Note: the PDK is modified. The flow below ran on IHP SG13G2 with a modified .lib file, in which the cells' delays, pin capacitances and power were randomly rescaled. The results are therefore not those of the original IHP SG13G2. The other PDK files (.lef, .gds, wire RC) are unchanged.

--- src/rtl/win_readout.sv ---
// Capture-window reader: walks the circular sample RAM from the window start
// and returns one sample per accepted host read strobe.
module win_readout #(
   parameter int unsigned ADDR_W = 10,
   parameter int unsigned DATA_W = 8
) (
   input  logic              CLK,
   input  logic              nRESET,
   input  logic              Start_Read,
   input  logic              Write_Ready,
   input  logic [ADDR_W-1:0] WR_PTR,
   input  logic [ADDR_W:0]   WIN_LEN,
   input  logic              RD_STB,
   input  logic [DATA_W-1:0] MEM_Q,
   output logic [ADDR_W-1:0] MEM_ADDR,
   output logic              MEM_RD,
   output logic [DATA_W-1:0] DATA_OUT,
   output logic              DATA_VALID,
   output logic              Read_Done,
   output logic              BUSY
);

   typedef enum logic [2:0] {StIdle, StArmed, StFetch, StCapt, StDone} state_e;

   localparam logic [ADDR_W:0] DepthLen = {1'b1, {ADDR_W{1'b0}}};

   state_e              state_q, state_d;
   logic [ADDR_W-1:0]   rd_ptr_q, rd_ptr_d;
   logic [ADDR_W:0]     remaining_q, remaining_d;
   logic [ADDR_W-1:0]   mem_addr_q, mem_addr_d;
   logic [DATA_W-1:0]   data_out_q, data_out_d;
   logic                data_valid_q, data_valid_d;
   logic [ADDR_W:0]     win_clamp;

   // A full-buffer window has zero low bits, so the start lands on WR_PTR.
   assign win_clamp = (WIN_LEN > DepthLen) ? DepthLen : WIN_LEN;

   always_comb begin
      state_d      = state_q;
      rd_ptr_d     = rd_ptr_q;
      remaining_d  = remaining_q;
      mem_addr_d   = mem_addr_q;
      data_out_d   = data_out_q;
      data_valid_d = 1'b0;

      if (!Start_Read) begin
         state_d = StIdle;
      end else begin
         unique case (state_q)
            StIdle: begin
               if (Write_Ready) begin
                  rd_ptr_d    = WR_PTR - win_clamp[ADDR_W-1:0];
                  remaining_d = win_clamp;
                  state_d     = (win_clamp == '0) ? StDone : StArmed;
               end
            end
            StArmed: begin
               if (RD_STB) begin
                  mem_addr_d = rd_ptr_q;
                  state_d    = StFetch;
               end
            end
            StFetch: begin
               state_d = StCapt;
            end
            StCapt: begin
               data_out_d   = MEM_Q;
               data_valid_d = 1'b1;
               rd_ptr_d     = rd_ptr_q + ADDR_W'(1);
               remaining_d  = remaining_q - (ADDR_W + 1)'(1);
               state_d      = (remaining_q == (ADDR_W + 1)'(1)) ? StDone : StArmed;
            end
            StDone: begin
               state_d = StDone;
            end
            default: begin
               state_d = StIdle;
            end
         endcase
      end
   end

   always_ff @(posedge CLK or negedge nRESET) begin
      if (!nRESET) begin
         state_q      <= StIdle;
         rd_ptr_q     <= '0;
         remaining_q  <= '0;
         mem_addr_q   <= '0;
         data_out_q   <= '0;
         data_valid_q <= 1'b0;
      end else begin
         state_q      <= state_d;
         rd_ptr_q     <= rd_ptr_d;
         remaining_q  <= remaining_d;
         mem_addr_q   <= mem_addr_d;
         data_out_q   <= data_out_d;
         data_valid_q <= data_valid_d;
      end
   end

   assign MEM_ADDR   = mem_addr_q;
   assign MEM_RD     = (state_q == StFetch);
   assign DATA_OUT   = data_out_q;
   assign DATA_VALID = data_valid_q;
   assign Read_Done  = (state_q == StDone);
   assign BUSY       = (state_q == StArmed) || (state_q == StFetch) || (state_q == StCapt);

endmodule
--- config.mk ---
export PLATFORM = ihp-sg13g2
export DESIGN_NAME = win_readout
export DESIGN_NICKNAME = d
export VERILOG_FILES = /design/src/rtl/win_readout.sv
export SDC_FILE = /design/constraint.sdc
export NUM_CORES = 1
export LEC_CHECK = 0
export BUFFER_PORTS_ARGS = -buffer_cell sg13g2_buf_2
export CORE_MARGIN = 24
export CORE_UTILIZATION = 50
export DETAILED_ROUTE_END_ITERATION = 8
export LIB_FILES = /design/modified/sg13g2_stdcell_typ_1p20V_25C.lib
export PLACE_DENSITY = 0.76
export SKIP_CTS_REPAIR_TIMING = 1
export SLEW_MARGIN = 20
export SYNTH_ARGS = -nofsm -noshare
export SYNTH_HDL_FRONTEND = slang
export SYNTH_SLANG_ARGS = --single-unit
--- constraint.sdc ---
create_clock -name CLK -period 2 [get_ports CLK]
set_clock_uncertainty 0.1 [all_clocks]
set_input_delay 0.2 -clock CLK [delete_from_list [all_inputs] [get_ports CLK]]
set_output_delay 0.2 -clock CLK [all_outputs]
set_load 0.005 [all_outputs]
--- ihp-sg13g2_excerpts/config.mk ---
# Excerpt of ihp-sg13g2/config.mk
# A value set with ?= is a default, which the design's own settings replace.
export DONT_USE_CELLS += \
sg13g2_lgcp_1 \
sg13g2_sighold \
sg13g2_slgcp_1 \
sg13g2_dfrbp_2
export MIN_ROUTING_LAYER    ?= Metal2
export MAX_ROUTING_LAYER    ?= Metal5
--- ihp-sg13g2_excerpts/tech.lef ---
# Excerpt of ihp-sg13g2/lef/sg13g2_tech.lef
LAYER Metal1
  TYPE ROUTING ;
  DIRECTION HORIZONTAL ;
  PITCH 0.42 ;
  WIDTH 0.16 ;
END Metal1
LAYER Metal2
  TYPE ROUTING ;
  DIRECTION VERTICAL ;
  PITCH 0.48 ;
  WIDTH 0.20 ;
END Metal2
LAYER Metal3
  TYPE ROUTING ;
  DIRECTION HORIZONTAL ;
  PITCH 0.42 ;
  WIDTH 0.20 ;
END Metal3
LAYER Metal4
  TYPE ROUTING ;
  DIRECTION VERTICAL ;
  PITCH 0.48 ;
  WIDTH 0.20 ;
END Metal4
LAYER Metal5
  TYPE ROUTING ;
  DIRECTION HORIZONTAL ;
  PITCH 0.42 ;
  WIDTH 0.20 ;
END Metal5
# Excerpt of ihp-sg13g2/lef/sg13g2_stdcell.lef
SITE CoreSite
  CLASS CORE ;
  SIZE 0.48 BY 3.78 ;
END CoreSite
--- ihp-sg13g2_excerpts/setRC.tcl ---
# Excerpt of ihp-sg13g2/setRC.tcl
# Resistance in kohm and capacitance in pF, per um of wire. Final timing uses extracted values instead.
set_layer_rc -layer Metal2 -resistance 2.53519E-03 -capacitance 1.69121E-04
set_layer_rc -layer Metal3 -resistance 1.54329E-03 -capacitance 1.82832E-04
set_layer_rc -layer Metal4 -resistance 6.31424E-04 -capacitance 1.66454E-04
set_layer_rc -layer Metal5 -resistance 6.84051E-04 -capacitance 8.57431E-05
set_wire_rc -signal -resistance 2.07259E-03 -capacitance 1.73072E-04
set_wire_rc -clock -resistance 2.48603E-03 -capacitance 1.44812E-04
--- ihp-sg13g2_excerpts/modified/cells.lib ---
/* Modified .lib (not the original IHP SG13G2 values) */
/* An excerpt, not the whole library; the values are the modified ones that the flow read. Cells:
   for some kinds of gate, the type with the most total area after synthesis of the first run. Some
   cells of the worst setup path after synthesis of the first run are included. Delay tables are
   given for some arcs of that path, cut to the rows and columns near its slews and loads. Where
   several tables fit an arc's edges, the slowest sets its delay; tables that set no delay on this
   path are left out. Further tables are examples, with their first few index points only.
   Everything else is left out. */
/* /design/modified/sg13g2_stdcell_typ_1p20V_25C.lib (modified) */
library (sg13g2_stdcell_typ_1p20V_25C) {
  delay_model : table_lookup;
  capacitive_load_unit (1,pf);
  leakage_power_unit : "1pW";
  time_unit : "1ns";
  voltage_unit : "1V";
  input_threshold_pct_fall : 50;
  input_threshold_pct_rise : 50;
  nom_voltage : 1.2;
  output_threshold_pct_fall : 50;
  output_threshold_pct_rise : 50;
  slew_lower_threshold_pct_fall : 20;
  slew_lower_threshold_pct_rise : 20;
  slew_upper_threshold_pct_fall : 80;
  slew_upper_threshold_pct_rise : 80;
  power_lut_template (POWER_7x7ds1) {
    variable_1 : input_transition_time;
    variable_2 : total_output_net_capacitance;
  }
  lu_table_template (TIMING_DELAY_7x7ds1) {
    variable_1 : input_net_transition;
    variable_2 : total_output_net_capacitance;
  }
  power_lut_template (passive_POWER_7x1ds1) {
    variable_1 : input_transition_time;
  }
  cell (sg13g2_a21oi_1) {
    area : 9.072;
    cell_leakage_power : 240.402;
    pin (Y) {
      direction : "output";
      function : "!((A1*A2)+B1)";
      max_capacitance : 0.3;
      timing () {
        related_pin : "A2";
        timing_sense : negative_unate;
        timing_type : combinational;
        cell_rise (TIMING_DELAY_7x7ds1) {
          index_1 ("0.0186, 0.0966");
          index_2 ("0.001, 0.0234");
          values ( \
            "0.0428575, 0.145432", \
            "0.0648371, 0.171317" \
          );
        }
      }
    }
    pin (A1) {
      direction : "input";
      capacitance : 0.00280295;
    }
    pin (A2) {
      direction : "input";
      capacitance : 0.00283603;
    }
    pin (B1) {
      direction : "input";
      capacitance : 0.00267681;
    }
  }
  cell (sg13g2_and2_1) {
    area : 9.072;
    cell_leakage_power : 238.065;
    pin (X) {
      direction : "output";
      function : "(A*B)";
      max_capacitance : 0.3;
    }
    pin (A) {
      direction : "input";
      capacitance : 0.00226288;
    }
    pin (B) {
      direction : "input";
      capacitance : 0.00225715;
    }
  }
  cell (sg13g2_and3_2) {
    area : 12.7008;
    pin (X) {
      direction : "output";
      function : "(A*B*C)";
      max_capacitance : 0.6;
      timing () {
        related_pin : "C";
        timing_sense : positive_unate;
        timing_type : combinational;
        cell_rise (TIMING_DELAY_7x7ds1) {
          index_1 ("0.0186, 0.0966, 0.174");
          index_2 ("0.001, 0.0468, 0.078");
          values ( \
            "0.147513, 0.252427, 0.305745", \
            "0.182939, 0.28818, 0.341926", \
            "0.209941, 0.316648, 0.370491" \
          );
        }
      }
    }
    pin (A) {
      direction : "input";
      capacitance : 0.00227347;
    }
    pin (B) {
      direction : "input";
      capacitance : 0.00224632;
    }
    pin (C) {
      direction : "input";
      capacitance : 0.00224978;
    }
  }
  cell (sg13g2_and4_1) {
    area : 14.5152;
    pin (X) {
      direction : "output";
      function : "(A*B*C*D)";
      max_capacitance : 0.3;
      timing () {
        related_pin : "D";
        timing_sense : positive_unate;
        timing_type : combinational;
        cell_rise (TIMING_DELAY_7x7ds1) {
          index_1 ("0.0186, 0.0966, 0.174");
          index_2 ("0.001, 0.0234");
          values ( \
            "0.164809, 0.262568", \
            "0.19779, 0.296001", \
            "0.222013, 0.321458" \
          );
        }
      }
    }
    pin (A) {
      direction : "input";
      capacitance : 0.0021091;
    }
    pin (B) {
      direction : "input";
      capacitance : 0.00222125;
    }
    pin (C) {
      direction : "input";
      capacitance : 0.00221716;
    }
    pin (D) {
      direction : "input";
      capacitance : 0.00222424;
    }
  }
  cell (sg13g2_buf_1) {
    area : 7.2576;
    cell_leakage_power : 184.229;
    pin (X) {
      direction : "output";
      function : "A";
      max_capacitance : 0.3;
    }
    pin (A) {
      direction : "input";
      capacitance : 0.00183335;
    }
  }
  cell (sg13g2_buf_8) {
    area : 23.5872;
    pin (X) {
      direction : "output";
      function : "A";
      max_capacitance : 2.4;
      timing () {
        related_pin : "A";
        timing_sense : positive_unate;
        timing_type : combinational;
        cell_rise (TIMING_DELAY_7x7ds1) {
          index_1 ("0.0186, 0.0966");
          index_2 ("0.001, 0.1872");
          values ( \
            "0.0608987, 0.140295", \
            "0.10211, 0.182788" \
          );
        }
      }
    }
    pin (A) {
      direction : "input";
      capacitance : 0.00693828;
    }
  }
  cell (sg13g2_dfrbpq_1) {
    area : 48.9888;
    cell_leakage_power : 673.881;
    pin (Q) {
      direction : "output";
      function : "IQ";
      max_capacitance : 0.3;
      timing () {
        related_pin : "CLK";
        timing_sense : non_unate;
        timing_type : rising_edge;
        cell_rise (TIMING_DELAY_7x7ds1) {
          index_1 ("0.0186, 0.0966");
          index_2 ("0.001, 0.0234, 0.039");
          values ( \
            "0.178196, 0.252574, 0.301954", \
            "0.221027, 0.29606, 0.345573" \
          );
        }
      }
    }
    pin (CLK) {
      direction : "input";
      capacitance : 0.00221574;
      internal_power () {
        rise_power (passive_POWER_7x1ds1) {
          index_1 ("0.0186, 0.0966, 0.174");
          values ( \
            "0.0108259, 0.0104473, 0.0104732" \
          );
        }
      }
    }
    pin (D) {
      direction : "input";
      capacitance : 0.0011357;
    }
    pin (RESET_B) {
      direction : "input";
      capacitance : 0.00406933;
    }
    ff (IQ,IQN) {
      clear : "RESET_B'";
      clocked_on : "CLK";
      next_state : "D";
    }
  }
  cell (sg13g2_inv_1) {
    area : 5.4432;
    cell_leakage_power : 78.754;
    pin (Y) {
      direction : "output";
      function : "!(A)";
      max_capacitance : 0.3;
      timing () {
        related_pin : "A";
        timing_sense : negative_unate;
        timing_type : combinational;
        cell_rise (TIMING_DELAY_7x7ds1) {
          index_1 ("0.0186, 0.0966, 0.174");
          index_2 ("0.001, 0.0234");
          values ( \
            "0.0220042, 0.0908397", \
            "0.0426217, 0.136296", \
            "0.0529215, 0.172302" \
          );
        }
      }
    }
    pin (A) {
      direction : "input";
      capacitance : 0.00272408;
    }
  }
  cell (sg13g2_mux2_1) {
    area : 18.144;
    cell_leakage_power : 364.582;
    pin (X) {
      direction : "output";
      function : "(!S*A0)+(S*A1)";
      max_capacitance : 0.3;
      timing () {
        related_pin : "A0";
        timing_sense : positive_unate;
        timing_type : combinational;
        cell_rise (TIMING_DELAY_7x7ds1) {
          index_1 ("0.0186, 0.0966, 0.174");
          index_2 ("0.001, 0.0234, 0.039");
          values ( \
            "0.0925374, 0.175255, 0.227248", \
            "0.134134, 0.217242, 0.269348", \
            "0.162441, 0.246594, 0.298868" \
          );
        }
      }
      internal_power () {
        related_pin : "S";
        rise_power (POWER_7x7ds1) {
          index_1 ("0.0186, 0.0966");
          index_2 ("0.001, 0.0234");
          values ( \
            "0.00989368, 0.0103085", \
            "0.00979412, 0.0101879" \
          );
        }
      }
    }
    pin (A0) {
      direction : "input";
      capacitance : 0.00247469;
    }
    pin (A1) {
      direction : "input";
      capacitance : 0.0025673;
    }
    pin (S) {
      direction : "input";
      capacitance : 0.00449478;
    }
  }
  cell (sg13g2_nand2_1) {
    area : 7.2576;
    cell_leakage_power : 159.241;
    pin (Y) {
      direction : "output";
      function : "!(A*B)";
      max_capacitance : 0.3;
    }
    pin (A) {
      direction : "input";
      capacitance : 0.00225103;
    }
    pin (B) {
      direction : "input";
      capacitance : 0.00232293;
    }
  }
  cell (sg13g2_nand2_2) {
    area : 10.8864;
    pin (Y) {
      direction : "output";
      function : "!(A*B)";
      max_capacitance : 0.6;
      timing () {
        related_pin : "B";
        timing_sense : negative_unate;
        timing_type : combinational;
        cell_fall (TIMING_DELAY_7x7ds1) {
          index_1 ("0.0186, 0.0966, 0.174");
          index_2 ("0.001, 0.0468, 0.078");
          values ( \
            "0.0275026, 0.109212, 0.163735", \
            "0.0470315, 0.139525, 0.194636", \
            "0.0579956, 0.165396, 0.223004" \
          );
        }
      }
    }
    pin (A) {
      direction : "input";
      capacitance : 0.00436146;
    }
    pin (B) {
      direction : "input";
      capacitance : 0.00445624;
    }
  }
  cell (sg13g2_nor2_1) {
    area : 7.2576;
    cell_leakage_power : 206.48;
    pin (Y) {
      direction : "output";
      function : "!(A+B)";
      max_capacitance : 0.3;
      timing () {
        related_pin : "A";
        timing_sense : negative_unate;
        timing_type : combinational;
        cell_rise (TIMING_DELAY_7x7ds1) {
          index_1 ("0.0186, 0.0966");
          index_2 ("0.001, 0.0234");
          values ( \
            "0.0364947, 0.150438", \
            "0.0570812, 0.177515" \
          );
        }
      }
    }
    pin (A) {
      direction : "input";
      capacitance : 0.00301027;
    }
    pin (B) {
      direction : "input";
      capacitance : 0.00288987;
    }
  }
  cell (sg13g2_o21ai_1) {
    area : 9.072;
    cell_leakage_power : 191.226;
    pin (Y) {
      direction : "output";
      function : "!((A1+A2)*B1)";
      max_capacitance : 0.3;
      timing () {
        related_pin : "B1";
        timing_sense : negative_unate;
        timing_type : combinational;
        when : "(!A1 * A2)";
        cell_fall (TIMING_DELAY_7x7ds1) {
          index_1 ("0.0186, 0.0966, 0.174");
          index_2 ("0.001, 0.0234");
          values ( \
            "0.0216781, 0.0890489", \
            "0.0364363, 0.117083", \
            "0.0442731, 0.141047" \
          );
        }
      }
      internal_power () {
        related_pin : "B1";
        rise_power (POWER_7x7ds1) {
          index_1 ("0.0186, 0.0966");
          index_2 ("0.001, 0.0234");
          values ( \
            "0.00124282, 0.0016197", \
            "0.00113027, 0.00144649" \
          );
        }
      }
    }
    pin (A1) {
      direction : "input";
      capacitance : 0.00259609;
    }
    pin (A2) {
      direction : "input";
      capacitance : 0.00257226;
    }
    pin (B1) {
      direction : "input";
      capacitance : 0.00247142;
    }
  }
  cell (sg13g2_or3_1) {
    area : 12.7008;
    cell_leakage_power : 207.269;
    pin (X) {
      direction : "output";
      function : "(A+B+C)";
      max_capacitance : 0.3;
      timing () {
        related_pin : "A";
        timing_sense : positive_unate;
        timing_type : combinational;
        cell_rise (TIMING_DELAY_7x7ds1) {
          index_1 ("0.0186, 0.0966");
          index_2 ("0.001, 0.0234");
          values ( \
            "0.0645564, 0.132197", \
            "0.105442, 0.173477" \
          );
        }
      }
    }
    pin (A) {
      direction : "input";
      capacitance : 0.00290554;
    }
    pin (B) {
      direction : "input";
      capacitance : 0.00283095;
    }
    pin (C) {
      direction : "input";
      capacitance : 0.00269145;
    }
  }
  cell (sg13g2_xnor2_1) {
    area : 14.5152;
    cell_leakage_power : 237.616;
    pin (Y) {
      direction : "output";
      function : "!(A^B)";
      max_capacitance : 0.3;
      timing () {
        related_pin : "A";
        timing_sense : non_unate;
        timing_type : combinational;
        cell_rise (TIMING_DELAY_7x7ds1) {
          index_1 ("0.0186, 0.0966, 0.174");
          index_2 ("0.001, 0.0234, 0.039");
          values ( \
            "0.0718029, 0.246068, 0.364778", \
            "0.108158, 0.28853, 0.40772", \
            "0.130742, 0.325204, 0.445425" \
          );
        }
      }
    }
    pin (A) {
      direction : "input";
      capacitance : 0.00449743;
    }
    pin (B) {
      direction : "input";
      capacitance : 0.00407065;
    }
  }
}
The following results are with the modified .lib, not the original.
* Word level (Yosys, flattened, before mapping) *
Cells that the tools add are included.

storage, ports and cells
  word-level logic and storage cells = 40
  input bits = 34
  output and inout port bits = 22
  flip-flop bits (word level) = 43

cells by class
  reductions and logical operators = 9
  add/subtract/negate cells = 3
  mux-type cells = 13
  magnitude comparators = 1
  eq/ne operators = 8

operators with widths
  operator                                               count
  2-to-1 mux 11 bit                                      2
  case mux 11 bit (2 select lines)                       1
  case mux 10 bit (2 select lines)                       1
  2-to-1 mux 3 bit                                       5
  case mux 3 bit (5 select lines)                        1
  equality test 11 x 1 -> 1 bit (second input constant)  1
  > comparator 11 bit (second input constant)            1
  logical NOT 11 bit                                     1
  subtractor 11 x 1 -> 11 bit (second input constant)    1
  adder 10 x 1 -> 10 bit (second input constant)         1
  2-to-1 mux 10 bit                                      1
  subtractor 10 bit                                      1
  equality test 3 x 2 -> 1 bit (second input constant)   2
  inequality test 3 bit (second input constant)          2
  AND reduction 3 bit                                    2
  AND reduction 2 bit                                    2
  equality test 3 x 1 -> 1 bit (second input constant)   1
  equality test 3 bit (second input constant)            1
  logical NOT 3 bit                                      1
  logical OR 1 bit                                       2
  2-to-1 mux 1 bit                                       2
  inequality test 2 bit (second input constant)          1
  nonzero test 2 bit                                     1

* Logic depth before layout (Yosys ltp) *
Gate-level depths: netlist of the first run.

  depth in word-level cells = 7
  gate-level depth with buffers = 9
  mapped depth without buffers = 8

* Least setup slack after synthesis of the first run *
OpenSTA, ideal clock, no wires.

  path type = flip-flop to flip-flop
  start point = register rd_ptr_q[0]
  end point = register rd_ptr_q[9]
  period minus slack after synthesis = 1.307 ns
  arrival time = 1.072 ns
  library setup time = 0.135 ns
  data required time = 1.765 ns
  path buffers = 1
  cell stages (with the launch flop) = 9
  path slack = 0.693 ns
  cells stage by stage = dfrbpq_1 > and3_1 > buf_8 > and4_1 > and3_2 > nand2_2 > a21o_1 > a21oi_1 > o21ai_1

between the ends
  cells in the longest elaborated chain, start to end = 2

RTL lines
  item                              line  RTL
  start, declared                   28    logic [ADDR_W-1:0] rd_ptr_q, rd_ptr_d;
  start signal, assigned            93    rd_ptr_q <= rd_ptr_d;
  adder 10 x 1 -> 10 bit            69    rd_ptr_d = rd_ptr_q + ADDR_W'(1);
  case mux 10 bit (2 select lines)  49    unique case (state_q)

Every way passes these cells.
A chain may end at the register's enable or synchronous reset.

* Final worst setup path of the first run *
  start point = register remaining_q[0]
  end point = register remaining_q[10]

between the ends
  cells in the longest elaborated chain, start to end = 2

RTL lines
  item                              line  RTL
  start, declared                   29    logic [ADDR_W:0] remaining_q, remaining_d;
  start signal, assigned            94    remaining_q <= remaining_d;
  subtractor 11 x 1 -> 11 bit       70    remaining_d = remaining_q - (ADDR_W + 1)'(1);
  case mux 11 bit (2 select lines)  49

Every way passes these cells.

* Cells and area after synthesis of the first run, for the excerpt's cell types *
cells by type
  cell                           count  area (sq um)
  dfrbpq_1                       43     2,106.5
  o21ai_1                        49     444.5
  mux2_1                         23     417.3
  nor2_1                         36     261.3
  xnor2_1                        12     174.2
  nand2_1                        23     166.9
  a21oi_1                        18     163.3
  buf_1                          16     116.1
  inv_1                          16     87.1
  and2_1                         3      27.2
  buf_8                          1      23.6
  and4_1                         1      14.5
  and3_2                         1      12.7
  or3_1                          1      12.7
  nand2_2                        1      10.9
  types not in the excerpt (20)  97     1,008.2
  all cells                      341    5,047.1

* Slew, load and delay along the worst setup path after synthesis of the first run *
OpenSTA, ideal clock, no wires.

launch
  path type = flip-flop to flip-flop
  clock arrival at the launching flip-flop = 0.0000 ns

arcs
  cell      arc       edges         slew at the input (ns)  fanout  load (pF)  arc delay (ns)  arrival at the output (ns)
  dfrbpq_1  CLK to Q  rise to rise  0.0000                  6       0.0158     0.2169          0.2169
  and3_1    A to X    rise to rise  0.0841                  1       0.0070     0.1619          0.3788
  buf_8     A to X    rise to rise  0.0573                  7       0.0179     0.0886          0.4674
  and4_1    D to X    rise to rise  0.0265                  3       0.0074     0.1962          0.6636
  and3_2    C to X    rise to rise  0.0665                  4       0.0131     0.1969          0.8606
  nand2_2   B to Y    rise to fall  0.0631                  2       0.0054     0.0470          0.9076
  a21o_1    A2 to X   fall to fall  0.0348                  1       0.0028     0.0875          0.9951
  a21oi_1   A2 to Y   fall to rise  0.0218                  1       0.0025     0.0508          1.0460
  o21ai_1   B1 to Y   rise to fall  0.0386                  1       0.0011     0.0259          1.0719

end of the path
  arrival time = 1.0719 ns
  data required time = 1.7653 ns
  path slack = 0.6934 ns

The following results are with the modified .lib, not the original.
==> summary.md, run 1 <==
| Metric | Value |
|---|---|
| Number of hold violations in the final report | 0 |
| Slew at the pin with the worst max-slew slack | between 200 and 250 ps |
| Worst Hold Endpoint | state_q[2] |
| Final antenna diode count | 0 |
| Count of mapped cells out of synthesis | 341 |
| Startpoint types | flip-flop |
| Family with the most delay on the worst path | simple AND/OR/NAND/NOR gates |
| Count of H-tree levels built during CTS | 3 |
| Slowest Stage Delay on Critical Path | a little under 300 ps |
| Number of rows created at floorplan | 25 |
| Xor/xnor share of the synthesized area | just over 4% |
| Remaining Overflow, GRT | 0 |
| Antenna violations before repair | 0 |
| Clock latency on the worst-skew pair | ~240 ps |
| Hold WS | 28.73 ps |
| N_taps | 0 |
| Startpoint of the worst hold path | Start_Read |
| Die Area | ~0.022 mm^2 |
| Flip-flop and latch count after synthesis | 43 |
| TritonCTS clock tree | built |
| Average cell area after synthesis | about 15 um^2 |
| Total number of vias | 2,680 |
| Number of buffers inserted during clock tree synthesis | 9 |
| Area delta synth->final | 14.45% |
| Final std cell area, no fill | around 0.0058 mm^2 |
| Worst hold path depth | 3 |
| Count of warnings emitted by yosys | 1 |
| Placed cell count | 406 |
| Max-fanout violation count | 0 |
| Ratio of cells with drive above 1 in the final layout | a little under a fifth |
| Shortest clock period the worst path allows after layout | 1497 ps |
| Combined buffer and inverter count along the critical path | 0 |
| Core Region | approximately 0.0095 mm^2 |
| TNS Setup | 0 ps |
| Final count of negative-setup-slack endpoints | 0 |
| Total length of routed wires | around 11,000 um |
| Post-route ant nets | 0 |
| Vias in the first global route | around 2,700 |
| Worst path required time | 2000 ps |
| Main combinational cell family by area after synthesis | simple AND/OR/NAND/NOR gates |
| Placed inst area | roughly 0.0056 mm^2 |
| Fin cells | 420 |
| RSZ-0062 raised after global routing | false |
| Run status | complete, no violations |
| Register-to-register setup slack | slightly above 500 ps |
| Mux contribution to synthesized area | about 8.3% |
| Sort of element at the end of the critical path | flip-flop |
| Final critical-path share of the clock period | between 70% and 80% |
| Peak fanout along the critical path | 6 |
| Share of synthesized area occupied by flip-flops and latches | a little over two fifths |
| Max Transition Viols Final | 0 |
| Dominant register cell in the synthesized netlist | sg13g2_dfrbpq_1 |
| Via-to-Cell Ratio | roughly 6.4 |
| Gr usage total | under 10% |
| Pin count of the biggest net entering global routing | 9 |
| Crit-path most repeated cell | sg13g2_nor2b_1 |
| Post-synthesis compound-gate area fraction | about 17% |
| Global placement routability congestion | ~0.53 |
| Peak Freq | approximately 670 MHz |
| Synth cell types | 35 |
| Leakage dissipation | between 400 and 500 nW |
| Clk Tree Root Cell | sg13g2_buf_4 |
| I/O Buffers | 55 |
| Worst endpoint data arrival time | 1490 ps |
| CP max-delay cell | sg13g2_dfrbpq_1 |
| Number of detailed-route iterations in the first pass | 4 |
| Worst-path cell chain | nor4_2, nor2b_1, nor2b_2, nand2b_2, nor3_1, nor2b_1, o21ai_1, a22oi_1 |
| Final Core Density | 60.94% |
| Clock-pin transition on the worst setup and hold timing paths | approximately 50 ps |
| R2R cell count | 8 |
| Max-Cap Viols | 0 |
| Initial core utilization | between 50% and 60% |
| Die height | about 150 um |
| Simple-Gate Fraction of Synth Area | between 20% and 30% |
| Critical R2R Capture | remaining_q[10] |
| Area of the mapped netlist | 0.005048 mm^2 |
| Origin of the critical flop-to-flop path | remaining_q[0] |
| Global-route wire length before repair | 16,830 um |
| Clock sinks | 43 |
| Power per cell area | a little over 400 mW/mm^2 |
| Kind of critical path | flip-flop to flip-flop |
| DRT iter0 DRCs | a little under 200 |
| IO Count | 56 |
| Max-Slew Margin vs Limit | roughly nine tenths |
| Clock buffer depth | 2 |
| Class of the tightest hold or removal check | primary input to flip-flop |
| Detail Placement HPWL | about 8600 um |
| Post-layout net count | between 400 and 500 |
| Residual DRC | 0 |
| Maximum VDD drop | between 4 and 5 mV |
| Post-synth net total | 375 |
| DIE WIDTH | approximately 150 um |
| Avg WL per Cell | 25.40 um |
worst register-to-register path, stage by stage (launching register included):
cell,delay (ps)
sg13g2_dfrbpq_1,290
sg13g2_nor4_2,220
sg13g2_nor2b_1,160
sg13g2_nor2b_2,130
sg13g2_nand2b_2,70
sg13g2_nor3_1,120
sg13g2_nor2b_1,140
sg13g2_o21ai_1,60
sg13g2_a22oi_1,70
report_power, final:
part / total [mW] / switching [mW] / internal, mW
registers: 1.57 / 0.111 / 1.46
logic: 0.485 / 0.238 / 0.247
clock network: 0.326 / 0.173 / 0.153
cells by family after synthesis:
logic type | after synthesis
DFF | 43
muxes | 23
and+or+nand+nor | 136
AOI/OAI and AO/OA | 90
xor gates and xnor gates | 14
buffers and inverters | 35
final cells by class:
class / count / area, um^2
clock buffers: 14 / 176.0
repair buffers: 83 / 702.2
inverters: 17 / 94.35
multi-input cells: 263 / 2698
fillers: 523 / 3703
flip-flops and latches: 43 / 2107
stage by stage:
step	total power, mW	setup slack, ps
floorplan	1.841	693.4
global placement	2.047	553.6
detailed placement	2.071	513.2
CTS	2.397	519.8
global route	2.511	413.1
finish	2.378	503.4
placed cells by master, fill, tap and decap left out, types with 5 or more instances in the layout:
master and instances:
sg13g2_nand3_1 10, sg13g2_nor3_1 11, sg13g2_nor2_1 36, sg13g2_dfrbpq_1 43, sg13g2_inv_1 16, sg13g2_nand4_1 5
sg13g2_a21oi_1 18, sg13g2_mux2_1 23, sg13g2_nand2b_1 16, sg13g2_nor4_1 5, sg13g2_buf_1 28, sg13g2_a22oi_1 15
sg13g2_buf_4 9, sg13g2_nor2b_1 14, sg13g2_xnor2_1 12, sg13g2_buf_2 60, sg13g2_nand2_1 23, sg13g2_o21ai_1 49
synthesized netlist by cell type (all sizes together), types with 12 or more instances:
cell type / count / share of area (%)
xnor2: 12 / 3.5
nand2: 24 / 3.5
mux2: 23 / 8.3
o21ai: 49 / 8.8
a22oi: 15 / 3.2
inv: 17 / 1.9
nand2b: 17 / 3.2
nor2: 36 / 5.2
a21oi: 19 / 3.5
nor2b: 16 / 3.0
dfrbpq: 43 / 42
buf: 18 / 2.9
worst max path at each step:
| stage | from | to | cells after the start |
|---|---|---|---|
| 2_1_floorplan | rd_ptr_q[0] | rd_ptr_q[9] | 8 |
| 3_3_place_gp | WIN_LEN[1] | rd_ptr_q[6] | 9 |
| 3_5_place_dp | WIN_LEN[1] | rd_ptr_q[6] | 9 |
| 4_1_cts | remaining_q[0] | remaining_q[10] | 8 |
| 5_1_grt | remaining_q[0] | remaining_q[10] | 8 |
| 6_report | remaining_q[0] | remaining_q[10] | 8 |
registers in the layout (all words and copies together) (netlist names):
signal and count:
rd_ptr_q 10, DATA_VALID 1, remaining_q 11, MEM_ADDR 10, state_q 3, DATA_OUT 8
per-layer routing:
| layer | wire [um] | track usage, % | share of wire, % | vias up |
|---|---|---|---|---|
| Metal5 | 6 | 0 | 0.056 | - |
| Metal4 | 481 | 0.02091 | 4.5 | 4 |
| Metal3 | 4795 | 10.73 | 45 | 89 |
| Metal2 | 5387 | 16.62 | 50 | 1208 |
| Metal1 | - | - | - | 1379 |
No activity file was read; power rests on OpenSTA's default activity.
==> inputs of run 2 (changes only) <==
- PLACE_DENSITY: 0.76 -> 0.79
- clock period: 2 -> 1.3 ns (I/O delays scaled with it)
The following results are with the modified .lib, not the original.
==> run 2 against run 1 <==
Cell area up 9.9%. Global-route usage up 0.11 points. Fmax up 20%. Non-clock buffer count up 55. Largest power group unchanged. Cell count up 14%. Combinational power up 73%. Worst hold slack worse by 12 ps. Count of clock-buffer cells in the layout up 2. Via count up 9.0%. Sequential share of layout area down 3.1 points. Routed wire length up 4.5%.
==> summary.md, run 2 (synthesis gave the netlist of run 1 again) <==
| Metric | Value |
|---|---|
| TritonCTS clock tree | built |
| Fin cells | 477 (+14%) |
| Clock latency on the worst-skew pair | 240 ps (about the same) |
| Clk Tree Root Cell | sg13g2_buf_4 |
| Register with the most flip-flops | remaining_q |
| Placed cell count | 449 (+11%) |
| Antenna violations before repair | 0 (unchanged) |
| Slew at the pin with the worst max-slew slack | 195.7 ps (-19.06 ps) |
| Global placement routability congestion | 0.5282 (+0.42%) |
| Pin count of the biggest net entering global routing | 9 (unchanged) |
| Detailed-routed wire length on Metal3 | 4966 um (+3.6%) |
| I/O Buffers | 55 (unchanged) |
| TNS Setup | 0 ps (unchanged) |
| Clock network power share | 13.6% (about the same) |
| Kind of critical path | flip-flop to flip-flop |
| N_taps | 0 (unchanged) |
| Global-route wire length before repair | 17,120 um (+1.7%) |
| IO Count | 56 (unchanged) |
| Maximum VDD drop | 4.870 mV (+0.16%) |
| Gr usage total | 6.793% (+0.11 points) |
| Part of the power in combinational logic | 22.4% (+2.0 points) |
| Die Area | 0.02204 mm^2 (unchanged) |
| Vias in the first global route | 2,838 (+6.1%) |
| Count of H-tree levels built during CTS | 3 (unchanged) |
| Total number of vias | 2,920 (+9.0%) |
| Power per cell area | 591.1 mW/mm^2 (+44%) |
| Metal2 routed wirelength after detailed routing | 5644 um (+4.8%) |
| Max-Slew Margin vs Limit | 92.20% (+0.76 points) |
| Avg WL per Cell | 23.37 um (-8.0%) |
| Post-layout net count | 506 (+12%) |
| Shortest clock period the worst path allows after layout | 1249 ps (-247.5 ps) |
| Die height | 148.5 um (unchanged) |
| Max-fanout violation count | 0 (unchanged) |
| Net switching component of the power | 0.8256 mW (+58%) |
| Area delta synth->final | 25.74% |
| Final critical-path share of the clock period | 96.08% (+21 points) |
| Clock sinks | 43 (unchanged) |
| Final antenna diode count | 0 (unchanged) |
| Startpoint types | flip-flop |
| Core Region | 0.009480 mm^2 (unchanged) |
| Initial core utilization | 53.24% (unchanged) |
| Total power | 3.751 mW (+58%) |
| Peak Freq | 800.6 MHz (+20%) |
| Clock-pin transition on the worst setup and hold timing paths | 50 ps (about the same) |
| Final count of negative-setup-slack endpoints | 0 (unchanged) |
| Max Transition Viols Final | 0 (unchanged) |
| Number of detailed-route iterations in the first pass | 4 (unchanged) |
| Remaining Overflow, GRT | 0 (unchanged) |
| Worst path required time | 1300 ps (-700 ps) |
| Number of rows created at floorplan | 25 (unchanged) |
| Total length of routed wires | 11,150 um (+4.5%) |
| Via-to-Cell Ratio | 6.122 (-4.1%) |
| Residual DRC | 0 (unchanged) |
| Detail Placement HPWL | 8983 um (+4.9%) |
| Run status | complete, no violations |
| Highest-count cells in the layout ignoring fill and taps | sg13g2_buf_2, sg13g2_buf_1, sg13g2_o21ai_1 |
| Sort of element at the end of the critical path | flip-flop |
| Max-Cap Viols | 0 (unchanged) |
| Hold WS | 16.46 ps (-12.28 ps) |
| Post-route ant nets | 0 (unchanged) |
| Leakage dissipation | 373.2 nW (-9.4%) |
| Clock buffer depth | 2 (unchanged) |
| Class of the tightest hold or removal check | primary input to flip-flop |
| Number of hold violations in the final report | 0 (unchanged) |
| Flip-flop count of the largest register, all copies and words added | 11 (unchanged) |
| Most common cell after layout, fill and taps aside | sg13g2_buf_2 |
| Worst endpoint data arrival time | 1250 ps (-240 ps) |
| Number of buffers inserted during clock tree synthesis | 9 (unchanged) |
| Internal portion of total power | 2.925 mW (+58%) |
| Peak fanout along the critical path | 4 (-2) |
| DIE WIDTH | 148.5 um (unchanged) |
| Total length of routed Metal4 wires | 522 um (+8.5%) |
| DRT iter0 DRCs | 197 (+0.51%) |
| Fraction of power spent switching nets | 22.01% (+0.056 points) |
| Ratio of cells with drive above 1 in the final layout | 21.38% (+2.8 points) |
| Power share of the sequential group | 64.0% (-1.9 points) |
## run 2: layer usage
| metal | GRT usage [%] | part of all wire (%) | up-vias |
|---|---|---|---|
| Metal4 | 0.1464 | 4.7 | 2 |
| Metal1 | - | - | 1492 |
| Metal5 | 0 | 0.13 | - |
| Metal3 | 10.86 | 45 | 108 |
| Metal2 | 16.85 | 51 | 1318 |
## run 2: path summary, 6_finish.rpt
check,cells after the start,end,startpoint,slack (ps)
worst max register to register,8,remaining_q[7],remaining_q[3],50
worst min-delay path,3,remaining_q[3],WIN_LEN[3],20
min in group asynchronous,1,rd_ptr_q[6],nRESET,50
max in group asynchronous,3,MEM_ADDR[3],nRESET,570
worst max-delay path,8,remaining_q[7],remaining_q[3],50
worst min register to register,2,remaining_q[10],remaining_q[10],230
## run 2: metrics by stage
| stage | utilization, % | setup slack (ps) | cell area, um^2 |
|---|---|---|---|
| floorplan | - | 16.76 | 5049 |
| global placement | 62.51 | -40.60 | 5926 |
| detailed placement | 62.51 | -50.97 | 5926 |
| CTS | 64.52 | -12.67 | 6116 |
| global route | 66.95 | -34.83 | 6347 |
| finish | 66.95 | 50.95 | 6347 |
## run 2: power groups by stage
stage | Combinational (mW) | Sequential (mW) | Clock, mW
floorplan | 0.443 | 2.39 | 0
global placement | 0.785 | 2.40 | 0
detailed placement | 0.814 | 2.41 | 0
CTS | 0.820 | 2.40 | 0.523
global route | 0.942 | 2.44 | 0.575
finish | 0.840 | 2.40 | 0.512
## run 2: cell type report
| cell class | instances | area, um^2 |
|---|---|---|
| clock buffer | 16 | 190.5 |
| fill | 488 | 3133 |
| inverter | 17 | 94.35 |
| multi-input combinational | 263 | 2727 |
| sequential | 43 | 2116 |
| timing repair buffer | 138 | 1219 |
## run 2: critical path: stages, from the launching register on
cell and delay [ps]:
sg13g2_dfrbpq_2 240, sg13g2_nor4_2 160, sg13g2_nor2b_2 140, sg13g2_nor2b_2 110, sg13g2_nand2b_2 50, sg13g2_buf_1 110
sg13g2_nor2_1 80, sg13g2_a22oi_1 60, sg13g2_o21ai_1 70
